--- config.mk ---
export PLATFORM = ihp-sg13g2
export DESIGN_NAME = trdb_packet_scheduler_flat
export DESIGN_NICKNAME = d
export VERILOG_FILES = /design/src/rtl/trdb_pkg.sv /design/src/rtl/trdb_packet_scheduler_if.sv /design/src/rtl/trdb_sched_fifo.sv /design/src/rtl/trdb_packet_scheduler.sv /design/src/flat_wrapper.sv
export SDC_FILE = /design/constraint.sdc
export NUM_CORES = 1
export LEC_CHECK = 0
export ABC_AREA = 1
export BUFFER_PORTS_ARGS = -buffer_cell sg13g2_buf_4
export CAP_MARGIN = 20
export CORE_MARGIN = 20
export CORE_UTILIZATION = 45
export CTS_CLUSTER_SIZE = 4
export DETAILED_ROUTE_END_ITERATION = 12
export PLACE_DENSITY = 0.65
export SLEW_MARGIN = 15
export SYNTH_ARGS = -nofsm -noshare
export SYNTH_HDL_FRONTEND = slang
export SYNTH_HIERARCHICAL = 1
export SYNTH_SLANG_ARGS = --single-unit
--- constraint.sdc ---
create_clock -name clk_i -period 1.85 [get_ports clk_i]
set_input_delay 0.185 -clock clk_i [delete_from_list [all_inputs] [get_ports clk_i]]
set_output_delay 0.185 -clock clk_i [all_outputs]
set_load 0.01 [all_outputs]
--- src/rtl/trdb_pkg.sv ---
// Shared trace-encoder types: packet formats, sync subformats and the
// packet scheduler's FSM state and queue entry layout.
package trdb_pkg;

  typedef enum logic [1:0] {
    F_OPT_EXT    = 2'h0,
    F_DIFF_DELTA = 2'h1,
    F_ADDR_ONLY  = 2'h2,
    F_SYNC       = 2'h3
  } trdb_format_e;

  typedef enum logic [1:0] {
    SF_START   = 2'h0,
    SF_TRAP    = 2'h1,
    SF_CONTEXT = 2'h2,
    SF_SUPPORT = 2'h3
  } trdb_f_sync_subformat_e;

  typedef enum logic [1:0] {
    IDLE    = 2'h0,
    DRAIN   = 2'h1,
    SUPPORT = 2'h2,
    HOLD    = 2'h3
  } trdb_sched_state_e;

  typedef struct packed {
    trdb_format_e           format;
    trdb_f_sync_subformat_e subformat;
    logic                   thaddr;
    logic                   cause_mux;
    logic                   tval_mux;
  } trdb_sched_entry_t;

  localparam trdb_sched_entry_t SUPPORT_ENTRY = '{
    format:    F_SYNC,
    subformat: SF_SUPPORT,
    thaddr:    1'b0,
    cause_mux: 1'b0,
    tval_mux:  1'b0
  };

endpackage

--- src/rtl/trdb_packet_scheduler_if.sv ---
// Request bus from the format selector and valid/ready packet bus to the
// emitter; the scheduler sits on the slave modport.
interface trdb_packet_scheduler_if;
  import trdb_pkg::*;

  logic                   req_valid_i;
  trdb_format_e           req_format_i;
  trdb_f_sync_subformat_e req_subformat_i;
  logic                   req_thaddr_i;
  logic                   req_cause_mux_i;
  logic                   req_tval_mux_i;

  logic                   pkt_valid_o;
  logic                   pkt_ready_i;
  trdb_format_e           pkt_format_o;
  trdb_f_sync_subformat_e pkt_subformat_o;
  logic                   pkt_thaddr_o;
  logic                   pkt_cause_mux_o;
  logic                   pkt_tval_mux_o;
  logic                   pkt_sideband_o;

  modport master (
    output req_valid_i, req_format_i, req_subformat_i,
           req_thaddr_i, req_cause_mux_i, req_tval_mux_i,
    output pkt_ready_i,
    input  pkt_valid_o, pkt_format_o, pkt_subformat_o,
           pkt_thaddr_o, pkt_cause_mux_o, pkt_tval_mux_o, pkt_sideband_o
  );

  modport slave (
    input  req_valid_i, req_format_i, req_subformat_i,
           req_thaddr_i, req_cause_mux_i, req_tval_mux_i,
    input  pkt_ready_i,
    output pkt_valid_o, pkt_format_o, pkt_subformat_o,
           pkt_thaddr_o, pkt_cause_mux_o, pkt_tval_mux_o, pkt_sideband_o
  );

endinterface

--- src/rtl/trdb_sched_fifo.sv ---
// First-word-fall-through queue for the packet scheduler; head entry is
// read straight from the storage array, occupancy tracked separately.
module trdb_sched_fifo
  import trdb_pkg::*;
#(
  parameter int unsigned DEPTH   = 4,
  parameter type         entry_t = trdb_sched_entry_t
) (
  input  logic                         clk_i,
  input  logic                         rst_ni,
  input  logic                         push_i,
  input  entry_t                       data_i,
  input  logic                         pop_i,
  output entry_t                       data_o,
  output logic                         full_o,
  output logic [$clog2(DEPTH+1)-1:0]   count_o
);

  localparam int unsigned PtrW = $clog2(DEPTH);
  localparam int unsigned CntW = $clog2(DEPTH + 1);

  entry_t          mem_q [DEPTH];
  logic [PtrW-1:0] wrPtr_q, rdPtr_q;
  logic [CntW-1:0] count_q, count_d;
  logic            doPush, doPop;

  // A full queue still takes a push when the head leaves in the same cycle.
  assign doPop  = pop_i && (count_q != '0);
  assign doPush = push_i && ((count_q != CntW'(DEPTH)) || doPop);

  always_comb begin
    count_d = count_q;
    if (doPush && !doPop) begin
      count_d = count_q + 1'b1;
    end else if (doPop && !doPush) begin
      count_d = count_q - 1'b1;
    end
  end

  always_ff @(posedge clk_i or negedge rst_ni) begin
    if (!rst_ni) begin
      wrPtr_q <= '0;
      rdPtr_q <= '0;
      count_q <= '0;
    end else begin
      count_q <= count_d;
      if (doPush) wrPtr_q <= wrPtr_q + 1'b1;
      if (doPop)  rdPtr_q <= rdPtr_q + 1'b1;
    end
  end

  always_ff @(posedge clk_i) begin
    if (doPush) mem_q[wrPtr_q] <= data_i;
  end

  assign data_o  = mem_q[rdPtr_q];
  assign full_o  = (count_q == CntW'(DEPTH));
  assign count_o = count_q;

endmodule

--- src/rtl/trdb_packet_scheduler.sv ---
// Packet scheduler: queues selector requests, injects halted/reset support
// packets and runs the resync timer. TRDB_PACKETS_LOST_EN enables drop reporting.
module trdb_packet_scheduler
  import trdb_pkg::*;
#(
  parameter int unsigned DEPTH      = 4,
  parameter int unsigned MAX_RESYNC = 16,
  parameter int unsigned RESYNC_W   = 8
) (
  input  logic                   clk_i,
  input  logic                   rst_ni,
  trdb_packet_scheduler_if.slave schedBus,
  input  logic                   halted_i,
  input  logic                   reset_i,
  input  logic                   resync_rst_i,
  input  logic                   resync_cnt_en_i,
  output logic                   max_resync_o,
  output logic                   packets_lost_o
);

  trdb_sched_state_e             state_q, state_d;
  logic                          sb, sb_q, sbRise;
  logic                          sbKind_q, sbKind_d;
  logic [$clog2(DEPTH+1)-1:0]    fifoCount;
  logic                          fifoFull, fifoEmpty;
  logic                          fromQueue, popReq, acceptPush;
  logic                          pktValid, pktSideband;
  trdb_sched_entry_t             reqEntry, pushEntry, headEntry, pktEntry;
  logic [RESYNC_W-1:0]           resyncCnt_q, resyncCnt_d;

  assign reqEntry = '{
    format:    schedBus.req_format_i,
    subformat: schedBus.req_subformat_i,
    thaddr:    schedBus.req_thaddr_i,
    cause_mux: schedBus.req_cause_mux_i,
    tval_mux:  schedBus.req_tval_mux_i
  };

  assign sb         = halted_i | reset_i;
  assign sbRise     = sb & ~sb_q;
  assign fifoEmpty  = (fifoCount == '0);
  assign popReq     = fromQueue && schedBus.pkt_ready_i;
  assign acceptPush = schedBus.req_valid_i && (!fifoFull || popReq);

  trdb_sched_fifo #(
    .DEPTH   (DEPTH),
    .entry_t (trdb_sched_entry_t)
  ) u_fifo (
    .clk_i   (clk_i),
    .rst_ni  (rst_ni),
    .push_i  (acceptPush),
    .data_i  (pushEntry),
    .pop_i   (popReq),
    .data_o  (headEntry),
    .full_o  (fifoFull),
    .count_o (fifoCount)
  );

  always_ff @(posedge clk_i or negedge rst_ni) begin
    if (!rst_ni) begin
      state_q  <= IDLE;
      sbKind_q <= 1'b0;
      sb_q     <= 1'b0;
    end else begin
      state_q  <= state_d;
      sbKind_q <= sbKind_d;
      sb_q     <= sb;
    end
  end

  // Queue fields are forced to zero while empty so a fresh reset shows all-zero outputs.
  always_comb begin
    state_d     = state_q;
    sbKind_d    = sbKind_q;
    fromQueue   = 1'b1;
    pktValid    = !fifoEmpty;
    pktEntry    = fifoEmpty ? '0 : headEntry;
    pktSideband = 1'b0;
    unique case (state_q)
      IDLE: begin
        if (sbRise) begin
          sbKind_d = reset_i;
          state_d  = DRAIN;
        end
      end
      DRAIN: begin
        if (fifoEmpty && !schedBus.req_valid_i) state_d = SUPPORT;
      end
      SUPPORT: begin
        fromQueue   = 1'b0;
        pktValid    = 1'b1;
        pktEntry    = SUPPORT_ENTRY;
        pktSideband = sbKind_q;
        if (schedBus.pkt_ready_i) state_d = HOLD;
      end
      HOLD: begin
        if (!sb) state_d = IDLE;
      end
      default: state_d = IDLE;
    endcase
  end

  assign schedBus.pkt_valid_o     = pktValid;
  assign schedBus.pkt_format_o    = pktEntry.format;
  assign schedBus.pkt_subformat_o = pktEntry.subformat;
  assign schedBus.pkt_thaddr_o    = pktEntry.thaddr;
  assign schedBus.pkt_cause_mux_o = pktEntry.cause_mux;
  assign schedBus.pkt_tval_mux_o  = pktEntry.tval_mux;
  assign schedBus.pkt_sideband_o  = pktSideband;

  always_comb begin
    resyncCnt_d = resyncCnt_q;
    if (resync_rst_i) begin
      resyncCnt_d = '0;
    end else if (resync_cnt_en_i && (resyncCnt_q != RESYNC_W'(MAX_RESYNC))) begin
      resyncCnt_d = resyncCnt_q + 1'b1;
    end
  end

  always_ff @(posedge clk_i or negedge rst_ni) begin
    if (!rst_ni) resyncCnt_q <= '0;
    else         resyncCnt_q <= resyncCnt_d;
  end

  assign max_resync_o = (resyncCnt_q == RESYNC_W'(MAX_RESYNC));

`ifdef TRDB_PACKETS_LOST_EN
  logic lost_q, lostPulse_q, dropReq;

  assign dropReq   = schedBus.req_valid_i && !acceptPush;
  // After a drop the next accepted request is replaced so the decoder resynchronises.
  assign pushEntry = lost_q ? SUPPORT_ENTRY : reqEntry;

  always_ff @(posedge clk_i or negedge rst_ni) begin
    if (!rst_ni) begin
      lost_q      <= 1'b0;
      lostPulse_q <= 1'b0;
    end else begin
      lostPulse_q <= dropReq;
      if (dropReq)         lost_q <= 1'b1;
      else if (acceptPush) lost_q <= 1'b0;
    end
  end

  assign packets_lost_o = lostPulse_q;
`else
  assign pushEntry      = reqEntry;
  assign packets_lost_o = 1'b0;
`endif

endmodule

--- src/flat_wrapper.sv ---
// flat-port wrapper written by rule: the top's interface ports become plain ports
module trdb_packet_scheduler_flat import trdb_pkg::*;
#(
  parameter int unsigned DEPTH      = 4,
  parameter int unsigned MAX_RESYNC = 16,
  parameter int unsigned RESYNC_W   = 8
)
  (clk_i, rst_ni, halted_i, reset_i, resync_rst_i, resync_cnt_en_i, max_resync_o, packets_lost_o, schedBus_req_valid_i, schedBus_req_format_i, schedBus_req_subformat_i, schedBus_req_thaddr_i, schedBus_req_cause_mux_i, schedBus_req_tval_mux_i, schedBus_pkt_ready_i, schedBus_pkt_valid_o, schedBus_pkt_format_o, schedBus_pkt_subformat_o, schedBus_pkt_thaddr_o, schedBus_pkt_cause_mux_o, schedBus_pkt_tval_mux_o, schedBus_pkt_sideband_o);
  trdb_packet_scheduler_if schedBus_i ();
  input  logic clk_i;
  input  logic rst_ni;
  input  logic halted_i;
  input  logic reset_i;
  input  logic resync_rst_i;
  input  logic resync_cnt_en_i;
  output logic max_resync_o;
  output logic packets_lost_o;
  input wire logic [$bits(schedBus_i.req_valid_i)-1:0] schedBus_req_valid_i;
  input wire logic [$bits(schedBus_i.req_format_i)-1:0] schedBus_req_format_i;
  input wire logic [$bits(schedBus_i.req_subformat_i)-1:0] schedBus_req_subformat_i;
  input wire logic [$bits(schedBus_i.req_thaddr_i)-1:0] schedBus_req_thaddr_i;
  input wire logic [$bits(schedBus_i.req_cause_mux_i)-1:0] schedBus_req_cause_mux_i;
  input wire logic [$bits(schedBus_i.req_tval_mux_i)-1:0] schedBus_req_tval_mux_i;
  input wire logic [$bits(schedBus_i.pkt_ready_i)-1:0] schedBus_pkt_ready_i;
  output wire logic [$bits(schedBus_i.pkt_valid_o)-1:0] schedBus_pkt_valid_o;
  output wire logic [$bits(schedBus_i.pkt_format_o)-1:0] schedBus_pkt_format_o;
  output wire logic [$bits(schedBus_i.pkt_subformat_o)-1:0] schedBus_pkt_subformat_o;
  output wire logic [$bits(schedBus_i.pkt_thaddr_o)-1:0] schedBus_pkt_thaddr_o;
  output wire logic [$bits(schedBus_i.pkt_cause_mux_o)-1:0] schedBus_pkt_cause_mux_o;
  output wire logic [$bits(schedBus_i.pkt_tval_mux_o)-1:0] schedBus_pkt_tval_mux_o;
  output wire logic [$bits(schedBus_i.pkt_sideband_o)-1:0] schedBus_pkt_sideband_o;
  assign schedBus_i.req_valid_i = schedBus_req_valid_i;
  assign schedBus_i.req_format_i = schedBus_req_format_i;
  assign schedBus_i.req_subformat_i = schedBus_req_subformat_i;
  assign schedBus_i.req_thaddr_i = schedBus_req_thaddr_i;
  assign schedBus_i.req_cause_mux_i = schedBus_req_cause_mux_i;
  assign schedBus_i.req_tval_mux_i = schedBus_req_tval_mux_i;
  assign schedBus_i.pkt_ready_i = schedBus_pkt_ready_i;
  assign schedBus_pkt_valid_o = schedBus_i.pkt_valid_o;
  assign schedBus_pkt_format_o = schedBus_i.pkt_format_o;
  assign schedBus_pkt_subformat_o = schedBus_i.pkt_subformat_o;
  assign schedBus_pkt_thaddr_o = schedBus_i.pkt_thaddr_o;
  assign schedBus_pkt_cause_mux_o = schedBus_i.pkt_cause_mux_o;
  assign schedBus_pkt_tval_mux_o = schedBus_i.pkt_tval_mux_o;
  assign schedBus_pkt_sideband_o = schedBus_i.pkt_sideband_o;
  trdb_packet_scheduler #(.DEPTH(DEPTH), .MAX_RESYNC(MAX_RESYNC), .RESYNC_W(RESYNC_W)) u_core (.clk_i(clk_i), .rst_ni(rst_ni), .schedBus(schedBus_i), .halted_i(halted_i), .reset_i(reset_i), .resync_rst_i(resync_rst_i), .resync_cnt_en_i(resync_cnt_en_i), .max_resync_o(max_resync_o), .packets_lost_o(packets_lost_o));
endmodule
# After elaboration in Yosys (flattened, before gate mapping)
# Memories as Yosys holds them, arrays and structs flattened.
# Cells that the tools add are included.
[classes]
muxes = 16
n_addsub = 5
reduce_logical = 22
n_bitwise = 3
n_eq_ne = 11
[op_table]
columns = ["op", "n"]
rows = [
  ["two-way mux 8 bit", 2],
  ["two-way mux 7 bit", 2],
  ["adder 8 x 1 -> 8 bit, second input constant", 1],
  ["== test 8 x 5 -> 1 bit, second input constant", 1],
  ["logical AND 1 bit", 8],
  ["two-way mux 2 bit", 4],
  ["!= test 8 x 5 -> 1 bit, second input constant", 1],
  ["case mux 2 bit (4 select lines)", 1],
  ["two-way mux 3 bit", 2],
  ["logical NOT 1 bit", 5],
  ["two-way mux 1 bit", 5],
  ["adder 2 x 1 -> 2 bit, second input constant", 2],
  ["== test 2 bit, second input constant", 2],
  ["!= test 2 x 1 -> 1 bit, second input constant", 2],
  ["!= test 2 bit, second input constant", 2],
  ["AND reduction 4 bit", 1],
  ["nonzero test 2 bit", 2],
  ["adder 3 x 1 -> 3 bit, second input constant", 1],
  ["== test 3 bit, second input constant", 1],
  ["logical NOT 3 bit", 1],
  ["!= test 3 bit, second input constant", 1],
  ["nonzero test 3 bit", 1],
  ["subtractor 3 x 1 -> 3 bit, second input constant", 1],
  ["== test 2 x 1 -> 1 bit, second input constant", 1],
  ["other kinds (6)", 7],
]
[word_totals]
memories = 1
ff_bits = 19
output_inout_bits = 11
in_bits = 15
ramBits = 28
[memory_table]
columns = ["memory", "words", "width", "rd", "rd_ports_with_merged_regs", "wr", "line_no", "source"]
rows = [
  ["u_core.u_fifo.mem_q", 4, 7, 1, 0, 1, "trdb_sched_fifo.sv:22", "entry_t mem_q [DEPTH];"],
]

# Longest topological paths before layout
# Gate-level depths: netlist (run 1).
[depth]
word_depth = 10
mapped_depth = 11

# Hierarchy
# The synthesis (run 1) kept the hierarchy.
[by_module_without_submodules]
columns = ["mod", "instances", "cells_per_inst", "area_each_um2"]
rows = [
  ["trdb_sched_fifo", 1, 184, 2991.7],
  ["trdb_packet_scheduler", 1, 95, 1322.7],
]

# Worst setup path before layout (run 1)
# No wires, ideal clock.
[synth_path]
path_type = "register to register"
from = "reg u_core.state_q[1]"
to = "mem u_core/u_fifo/mem_q[0][0] (netlist bit)"
t_required_ps = 1723
n_path_buf = 1
t_arrival_ps = 1152
setup_slack_ps = 571
setup_time_ps = 127
stages_incl_launch_ff = 11
cell_sequence = "dfrbpq_1 -> inv_1 -> nor2_2 -> nor2_1 -> inv_1 -> a21oi_1 -> nand2_2 -> inv_4 -> nand3_1 -> buf_4 -> o21ai_1"
[synth_via]
elab_chain_cells = 8
elab_cells_between_ends = 10
classes_between = "eq/ne (1); mux (3); reduce/logical (6)"
[synth_lines]
columns = ["element", "line_no", "source"]
rows = [
  ["from (decl)", "trdb_packet_scheduler.sv:21", "trdb_sched_state_e state_q, state_d;"],
  ["from (signal assigned)", "trdb_packet_scheduler.sv:65", "state_q <= state_d;"],
  ["== test 2 bit", "trdb_packet_scheduler.sv:79", "unique case (state_q)"],
  ["two-way mux 1 bit", "trdb_packet_scheduler.sv:79", ""],
  ["logical AND 1 bit", "trdb_packet_scheduler.sv:42", "assign popReq = fromQueue && schedBus.pkt_ready_i;"],
  ["named net u_core.popReq", "trdb_packet_scheduler.sv:26", "logic fromQueue, popReq, acceptPush;"],
  ["logical OR 1 bit", "trdb_packet_scheduler.sv:43", "assign acceptPush = schedBus.req_valid_i && (!fifoFull || popReq);"],
  ["logical AND 1 bit", "trdb_packet_scheduler.sv:43", ""],
  ["named net u_core.acceptPush", "trdb_packet_scheduler.sv:26", ""],
  ["logical AND 1 bit", "trdb_sched_fifo.sv:29", "assign doPush = push_i && ((count_q != CntW'(DEPTH)) || doPop);"],
  ["two-way mux 1 bit", "trdb_sched_fifo.sv:53", "if (doPush) mem_q[wrPtr_q] <= data_i;"],
  ["two-way mux 1 bit (implied by the code)", "trdb_sched_fifo.sv:53", ""],
  ["to (decl)", "trdb_sched_fifo.sv:22", ""],
]
# The timed path passes the listed nets, and every way through them passes these cells.

# Final worst setup path (run 1)
[layout_path]
from = "reg u_core.state_q[1]"
to = "mem u_core/u_fifo/mem_q[1][1] (netlist bit)"
# Same word-level chain as after synthesis.

==> results of run 1 <==
-- synthesized netlist by cell type, drive strengths merged --
cell and instances:
nand2 65, dfrbpq 47, inv 36, o21ai 30, a21oi 24, nor2 19, nand3 10, buf 9
a22oi 8, nor2b 7, a21o 4, and3 4, nor3 4, xnor2 4, nand2b 2, mux2 1
nand4 1, nor4 1, tiehi 1, tielo 1, xor2 1
-- path summary, 6_finish.rpt --
kind | startpoint | endpoint | slack, ns
min | resync_rst_i | u_core/resyncCnt_q[0]$_DFFE_PN0P_ | 0.1
max reg2reg | u_core/state_q[1]$_DFFE_PN0P_ | u_core/u_fifo/mem_q[1][1]$_DFFE_PP_ | 0.30
max | u_core/state_q[1]$_DFFE_PN0P_ | u_core/u_fifo/mem_q[1][1]$_DFFE_PP_ | 0.30
max in group asynchronous | rst_ni | u_core/u_fifo/wrPtr_q[0]$_DFFE_PN0P_ | 1.39
min reg2reg | u_core/u_fifo/wrPtr_q[0]$_DFFE_PN0P_ | u_core/u_fifo/wrPtr_q[0]$_DFFE_PN0P_ | 0.28
min in group asynchronous | rst_ni | u_core/resyncCnt_q[0]$_DFFE_PN0P_ | 0.17
-- layer usage --
layer,track usage [%],vias to the layer above
Metal1,-,1039
Metal2,13.0,807
Metal3,8.30,27
Metal4,0,0
Metal5,0,-
-- kinds of logic after synthesis --
kind of cell / Yosys count
buffers and inverters: 45
flip-flops: 47
XOR/XNOR: 5
AO/OA/AOI/OAI: 66
AND/OR/NAND/NOR: 113
other: 2
multiplexers: 1
-- layout make-up --
class,instances,share of cell area [%]
Sequential cell,47,46.2
Multi-Input combinational cell,185,33.5
Timing Repair Buffer,36,8.73
Inverter,36,4.62
Tie cell,29,4.22
Clock buffer,9,2.62
Clock inverter,1,0.109
-- state kept, by name, indices dropped and copies added (netlist names) --
| register | cells |
|---|---|
| u_core/sb_q | 1 |
| u_core/u_fifo/mem_q | 28 |
| u_core/state_q | 2 |
| u_core/u_fifo/count_o | 3 |
| u_core/resyncCnt_q | 8 |
| u_core/u_fifo/wrPtr_q | 2 |
| u_core/u_fifo/rdPtr_q | 2 |
| u_core/sbKind_q | 1 |
-- per-stage QoR --
stage,hold WS [ns],worst slack [ns],cells,util (%),instance area (sq um)
final,0.0976,0.305,343,54.1,4990
after global routing,0.0730,0.145,343,54.1,4990
after CTS,0.0887,0.291,343,54.1,4990
after detailed placement,0.278,0.296,333,52.7,4850
after global placement,0.276,0.374,333,52.7,4850
after floorplan,0.244,0.571,306,-,4510
-- power groups by stage --
| stage | logic (uW) | clock network (uW) | registers [uW] |
|---|---|---|---|
| after global routing | 1230 | 441 | 2090 |
| final | 1090 | 397 | 2060 |
| after detailed placement | 1100 | 0 | 2080 |
| after CTS | 1110 | 410 | 2070 |
| after global placement | 1090 | 0 | 2080 |
| after floorplan | 742 | 0 | 2030 |
==> impl_metrics.ini, run 1 <==
[placed_design]
port_buffers = 24
dp_hpwl_um = 5470
place.gp.congestion = 0.506

[power]
clockPowerShare_pct = 11.2
power_uw = 3550
power_switching_uw = 962
total_leakage_power_uw = 0.283
swShare_pct = 27.1
p_seq_share_pct = 58.2
internal_power_uw = 2590
peakVddDrop_mv = 13.6
power_density_mw_per_mm2 = 712
comb_power_share_pct = 30.7

[cts]
cts_root_buf = buf_4
clockBufferDepth = 2
cts_hold_buf = 0
htree_levels = 3
insertion_delay_ns = 0.23
cts_tree = built
numCtsBuffers = 9
postCtsSetupRepairBufs = 0
cts.clk_slew.worst_paths_ns = 0.05
cts_resized = 0
clock_sinks = 47

[worst_setup_path]
cp_num_cells = 10
startpoint_type = flip-flop
cp_cell_sequence = inv_1, nor2_2, nor2_1, inv_1, a21oi_1, nand2_2, nor2_2, nand2_2, buf_1, o21ai_1
rr_worst_depth = 10
path_buf_inv = 3
end_kind = flip-flop
worst_path_max_delay_cell = nor2_1
worstPathArrival_ns = 1.64
crit_fanout = 8
crit_required_ns = 1.95
crit_family = simple AND/OR/NAND/NOR gates
cp_slowest_stage_delay_ns = 0.21
path_class = flip-flop to flip-flop

[layout]
multi_input_area_sq_mm = 0.00167
seq_area_sq_mm = 0.00230
areaGrowthSynthToFinish_pct = 15.6
fin_nets = 359
final_cell_mix = 57 x nand2_1, 47 x dfrbpq_1, 33 x buf_4, 32 x inv_1, 30 x o21ai_1
final_common_cell = nand2_1
drive_gt1_share_pct = 15.5
fillCellCount = 548
diodes = 0

[floorplan]
die_w_um = 138
rows = 25
pin_count = 26
die_area_sq_mm = 0.0190
die_h_um = 138
start_util_pct = 46.9
core_area_sq_mm = 0.00921
tap_cells = 0

[sta]
maxSlewViolCount = 0
finClkSkew_ns = 0.00441
drv_fanout = 0
fin_tns_setup_ns = 0
min_period_ns = 1.55
finalSetupViolCount = 0
fin_crit_sh_pct = 83.5
worst_slew_pin_slew_ns = 0.261
rsz0062_at_grt = no
max_clock_freq_mhz = 647
relSlewSlack_pct = 89.6
hold_viol_final = 0

[yosys]
yosys.area.top_type_share_pct = 53.4
yosysTopAreaCell = dfrbpq_1
syn_area_sq_mm = 0.00431
synth_cells = 279
avgSynthCellArea_sq_um = 15.5
muxShareOfSynthArea_pct = 0.421
yosysWarnings = 5
synth_cell_types = 28
synthTopCellsByArea = dfrbpq_1 53%, nand2_1 9.6%, o21ai_1 6.3%
synth-simple-area-share_pct = 22.1
ys_seq_area_share_pct = 53.4
synth-seq-cells = 47
synth_comb_area_leader = simple AND/OR/NAND/NOR gates
synth-compound-area-share_pct = 14.5
synth_xor_area_share_pct = 1.68

[route]
wl_metal4_um = 140
highest_layer = Metal4
dr_wl_metal3_um = 3220
firstDrtPassIters = 4
antenna_left = 0
drcViolationCount = 0
wl_metal2_um = 3680
route.final.wire_length_um = 7040
viasPerCell = 5.46
drt_iter0_markers = 110
wl_per_cell_um = 20.5
num_vias = 1873

[status]
status = finished clean

[run]
cap_violations = 0

[hold_path]
hold_depth = 2
min_path_type = input pin to flip-flop

[grt]
grt_use_total_pct = 5.18
grt-ovfl-total = 0
grt_first_pass_wirelength_um = 11100
antenna_found_initial = 0
first_global_vias = 1884
grt_max_degree = 9
(Power assumes the default switching activity.)
==> run 2, diff against run 1 <==
==> constraint.sdc (replaced) <==
create_clock -name clk_i -period 1.55 [get_ports clk_i]
set_input_delay 0.155 -clock clk_i [delete_from_list [all_inputs] [get_ports clk_i]]
set_output_delay 0.155 -clock clk_i [all_outputs]
set_load 0.01 [all_outputs]
==> run 2 against run 1 <==
  * Clock skew is essentially flat
  * Die area stayed put
  * Via count grew 4.4%
  * Critical endpoint is now schedBus_pkt_tval_mux_o
==> impl_metrics.ini, run 2 (synthesized netlist as in run 1, its figures left out) <==
[status]
status = finished clean

[route]
wl_metal4_um = 207
wl_metal2_um = 3760
dr_wl_metal3_um = 3340
drcViolationCount = 0
viasPerCell = 5.63
drt_iter0_markers = 87
route.final.wire_length_um = 7310
num_vias = 1955
wl_per_cell_um = 21.1
firstDrtPassIters = 4
antenna_left = 0

[floorplan]
die_h_um = 138
start_util_pct = 46.9
die_w_um = 138
pin_count = 26
tap_cells = 0
core_area_sq_mm = 0.00921
die_area_sq_mm = 0.0190
rows = 25

[worst_setup_path]
startpoint_type = flip-flop
cp_cell_sequence = inv_1, buf_1, nand2_1, a22oi_1, and3_1, buf_4
end_kind = output port
crit_fanout = 8
worst_path_max_delay_cell = dfrbpq_1
worstPathArrival_ns = 1.28
rr_worst_depth = 11
crit_required_ns = 1.39
cp_slowest_stage_delay_ns = 0.22
path_class = flip-flop to output port

[cts]
htree_levels = 3
numCtsBuffers = 9
clockBufferDepth = 2
cts_tree = built
postCtsSetupRepairBufs = 0
clock_sinks = 47
insertion_delay_ns = 0.23
cts.clk_slew.worst_paths_ns = 0.04
cts_root_buf = buf_4
cts_resized = 0
cts_hold_buf = 0

[hold_path]
hold_depth = 2
min_path_type = input pin to flip-flop

[layout]
design_area_sq_mm = 0.00502
final_cell_mix = 57 x nand2_1, 47 x dfrbpq_1, 33 x buf_4, 32 x inv_1, 30 x o21ai_1
fin_nets = 363
diodes = 0
areaGrowthSynthToFinish_pct = 16.3
top_register = u_core/u_fifo/mem_q
largest_reg_flops = 28
final_common_cell = nand2_1
instances_no_fill = 347
drive_gt1_share_pct = 15.9

[grt]
first_global_vias = 2027
grt_max_degree = 9
grt_use_total_pct = 5.57
grt_first_pass_wirelength_um = 12200
grt-ovfl-total = 0
antenna_found_initial = 0

[sta]
fin_ws_ns = 0.113
worst_slew_pin_slew_ns = 0.246
maxSlewViolCount = 0
drv_fanout = 0
hold_viol_final = 0
rsz0062_at_grt = no
fin_tns_setup_ns = 0
finalSetupViolCount = 0
min_period_ns = 1.44
fin_crit_sh_pct = 92.7
max_clock_freq_mhz = 696
finClkSkew_ns = 0.00490
relSlewSlack_pct = 90.2

[placed_design]
postPlaceCellArea_sq_mm = 0.00488
place.gp.congestion = 0.506
place_ws_ns = 0.202
dp_cells = 337
dp_hpwl_um = 5690
port_buffers = 24

[power]
total_leakage_power_uw = 0.278
power_density_mw_per_mm2 = 850
peakVddDrop_mv = 7.69

[run]
cap_violations = 0
[run 2: changes by cell type in the layout (fill, tap and decap cells not counted)]
cell   before  now
buf_1      12   14
buf_2       0    2
[run 2: through the flow]
| stage | total power (uW) | util [%] | hold slack [ns] |
|---|---|---|---|
| after CTS | 4300 | 54.5 | 0.0641 |
| final | 4260 | 54.5 | 0.0726 |
| after detailed placement | 3820 | 53.0 | 0.282 |
| after floorplan | 3310 | - | 0.214 |
| after global routing | 4540 | 54.5 | 0.0502 |
| after global placement | 3780 | 53.0 | 0.275 |
[run 2: where the power goes]
part / internal, uW / switching (uW)
Clock: 216 / 261
Sequential: 2280 / 193
Combinational: 601 / 713
[run 2: path summary, 6_finish.rpt]
kind | slack (ns) | to | start
hold reg to reg | 0.29 | u_core/u_fifo/wrPtr_q[0]$_DFFE_PN0P_ | u_core/u_fifo/wrPtr_q[0]$_DFFE_PN0P_
max in group asynchronous | 1.18 | u_core/u_fifo/rdPtr_q[1]$_DFFE_PN0P_ | rst_ni
setup reg to reg | 0.18 | u_core/u_fifo/mem_q[1][0]$_DFFE_PP_ | u_core/state_q[1]$_DFFE_PN0P_
hold / removal | 0.07 | u_core/resyncCnt_q[0]$_DFFE_PN0P_ | resync_rst_i
min in group asynchronous | 0.13 | u_core/resyncCnt_q[7]$_DFFE_PN0P_ | rst_ni
setup / recovery | 0.11 | schedBus_pkt_tval_mux_o | u_core/u_fifo/rdPtr_q[0]$_DFFE_PN0P_
[run 2: area by class of cell]
| type | instances | area [sq um] |
|---|---|---|
| Fill cell | 556 | 4190 |
| Sequential cell | 47 | 2300 |
| Multi-Input combinational cell | 185 | 1670 |
| Timing Repair Buffer | 40 | 468 |
| Inverter | 36 | 230 |
| Tie cell | 29 | 210 |
| Clock buffer | 9 | 131 |
| Clock inverter | 1 | 5.44 |
[run 2: critical path, delay by kind of cell, from the launching register on]
family	cells	cell delay [ns]
buffers and inverters	3	0.47
AND/OR/NAND/NOR	2	0.25
flip-flops	1	0.22
AO/OA/AOI/OAI	1	0.12
[run 2: routing by layer]
layer   up-vias  global-route usage (%)  part of all wire (%)
Metal1     1047                       -                     -
Metal2      864                    13.9                    51
Metal3       44                    8.97                    46
Metal4        0                       0                   2.8
Metal5        -                       0                     0
==> run 3, diff against run 2 <==
--- a/config.mk
+++ b/config.mk
@@ -9,10 +9,11 @@
 export BUFFER_PORTS_ARGS = -buffer_cell sg13g2_buf_4
 export CAP_MARGIN = 20
 export CORE_MARGIN = 20
-export CORE_UTILIZATION = 45
+export CORE_UTILIZATION = 50
+export CTS_CLUSTER_DIAMETER = 30
 export CTS_CLUSTER_SIZE = 4
 export DETAILED_ROUTE_END_ITERATION = 12
-export PLACE_DENSITY = 0.65
+export PLACE_DENSITY = 0.71
 export SLEW_MARGIN = 15
 export SYNTH_ARGS = -nofsm -noshare
 export SYNTH_HDL_FRONTEND = slang
==> run 3 against run 2 <==
  * Non-clock buffer count rose by 2
  * Register-to-register slack got worse by 0.05 ns
  * Sequential share of layout area fell by 0.26 points
  * Sequential power barely moved
  * Final area rose by 0.58%
  * Worst setup slack improved by 0.015 ns
  * Via count fell by 2.1%
  * Combinational power barely moved
  * Clock power barely moved
  * Core utilization rose by 8.2 points
  * Sequential cell count did not move
  * Fmax rose by 1.0%
==> impl_metrics.ini, run 3 (synthesized netlist as in run 1, its figures left out) <==
[run]
cap_violations = 0

[hold_path]
min_path_type = input pin to flip-flop
hold_depth = 2
min_to = u_core/resyncCnt_q[0]$_DFFE_PN0P_
worstHoldStart = resync_rst_i

[power]
clockPowerShare_pct = 11.1
p_seq_share_pct = 57.5
swShare_pct = 27.1
total_leakage_power_uw = 0.207
comb_power_share_pct = 31.4
power_switching_uw = 1160
power_density_mw_per_mm2 = 846
internal_power_uw = 3120
peakVddDrop_mv = 3.97

[floorplan]
tap_cells = 0
start_util_pct = 53.6
pin_count = 26
die_w_um = 133
rows = 23
core_area_sq_mm = 0.00805
die_area_sq_mm = 0.0177
die_h_um = 133

[placed_design]
dp_hpwl_um = 5360
place_ws_ns = 0.0740
place.gp.congestion = 0.483
port_buffers = 24

[sta]
worst_slew_pin_slew_ns = 0.253
fin_ws_ns = 0.128
hold_viol_final = 0
fin_crit_sh_pct = 91.8
min_period_ns = 1.42
max_clock_freq_mhz = 703
finalSetupViolCount = 0
maxSlewViolCount = 0
drv_fanout = 0
finClkSkew_ns = 0.00438
rsz0062_at_grt = no
relSlewSlack_pct = 89.9
fin_tns_setup_ns = 0

[layout]
areaGrowthSynthToFinish_pct = 17.0
top_register = u_core/u_fifo/mem_q
diodes = 0
final_common_cell = nand2_1
fin_nets = 365
drive_gt1_share_pct = 15.8
final_cell_mix = 57 x nand2_1, 47 x dfrbpq_1, 33 x buf_4, 32 x inv_1, 30 x o21ai_1
largest_reg_flops = 28

[cts]
cts_resized = 0
numCtsBuffers = 9
cts_root_buf = buf_4
cts_tree = built
cts.clk_slew.worst_paths_ns = 0.05
clock_sinks = 47
clockBufferDepth = 2
htree_levels = 3
insertion_delay_ns = 0.23

[worst_setup_path]
cp_cell_sequence = inv_1, nor2_2, nor2_1, buf_1, inv_8, nand3_1, nand2_2, inv_4, nand3_1, buf_1, o21ai_1
startpoint_type = flip-flop
r2r_start = u_core/state_q[1]$_DFFE_PN0P_
regToRegEndpoint = u_core/u_fifo/mem_q[2][4]$_DFFE_PP_
path_class = flip-flop to flip-flop
worstPathArrival_ns = 1.53
path_buf_inv = 5
rr_worst_depth = 11
crit_required_ns = 1.65
cp_slowest_stage_delay_ns = 0.19
crit_fanout = 8
crit_family = simple AND/OR/NAND/NOR gates
worst_path_max_delay_cell = buf_1
end_kind = flip-flop
r2r_setup_slack_ns = 0.13

[route]
drt_iter0_markers = 84
num_vias = 1913
route.final.wire_length_um = 6880
wl_per_cell_um = 19.7
firstDrtPassIters = 4
drcViolationCount = 0
viasPerCell = 5.48
antenna_left = 0

[grt]
grt_max_degree = 9
grt_use_total_pct = 5.82
grt_first_pass_wirelength_um = 11400
grt-ovfl-total = 0
antenna_found_initial = 0
first_global_vias = 1983

[status]
status = finished clean
run 3: power by group through the flow:
| stage | Sequential (uW) | Clock (uW) | Combinational [uW] |
|---|---|---|---|
| detailed placement | 2480 | 0 | 1350 |
| global placement | 2480 | 0 | 1340 |
| finish | 2460 | 473 | 1340 |
| floorplan | 2420 | 0 | 886 |
| CTS | 2460 | 493 | 1360 |
| global route | 2490 | 523 | 1520 |
run 3: metal layers:
metal   routed length (um)  global-route usage (%)
Metal2                3580                    14.8
Metal3                3180                    9.20
Metal4                 103                       0
Metal5                   9                       0
run 3: worst max-delay path by stage:
stage / startpoint / endpoint / slack (ns) / depth (start not counted)
CTS: u_core/state_q[1]$_DFFE_PN0P_ / u_core/u_fifo/mem_q[2][4]$_DFFE_PP_ / 0.06 / 11
finish: u_core/state_q[1]$_DFFE_PN0P_ / u_core/u_fifo/mem_q[2][4]$_DFFE_PP_ / 0.13 / 11
detailed placement: u_core/state_q[1]$_DFFE_PN0P_ / u_core/u_fifo/mem_q[2][4]$_DFFE_PP_ / 0.07 / 11
global placement: u_core/state_q[1]$_DFFE_PN0P_ / u_core/u_fifo/mem_q[2][3]$_DFFE_PP_ / 0.13 / 11
global route: u_core/state_q[1]$_DFFE_PN0P_ / u_core/u_fifo/mem_q[2][4]$_DFFE_PP_ / 0.01 / 11
floorplan: u_core/state_q[1]$_DFFE_PN0P_ / u_core/u_fifo/mem_q[0][0]$_DFFE_PP_ / 0.27 / 10
run 3: layout make-up:
class | instances | area (sq um)
fill | 455 | 3010
sequential | 47 | 2300
multi-input combinational | 185 | 1670
timing repair buffer | 42 | 497
inverter | 36 | 230
tie | 29 | 210
clock buffer | 9 | 131
clock inverter | 1 | 5.44
run 3: stage by stage:
stage | power [uW] | cell area [sq um] | hold WS [ns] | cells | utilization (%)
6_report | 4270 | 5050 | 0.0617 | 349 | 62.7
5_1_grt | 4530 | 5050 | 0.0384 | 349 | 62.7
4_1_cts | 4310 | 5030 | 0.0506 | 347 | 62.5
3_5_place_dp | 3830 | 4900 | 0.277 | 337 | 60.8
3_3_place_gp | 3820 | 4900 | 0.277 | 337 | 60.8
2_1_floorplan | 3310 | 4510 | 0.214 | 306 | -
run 3: timing repair:
| item | in CTS | in global routing |
|---|---|---|
| hold buffers | 0 | 0 |
| setup buffers | 0 | 2 |
| endpoints found under the setup margin | 0 | 4 |
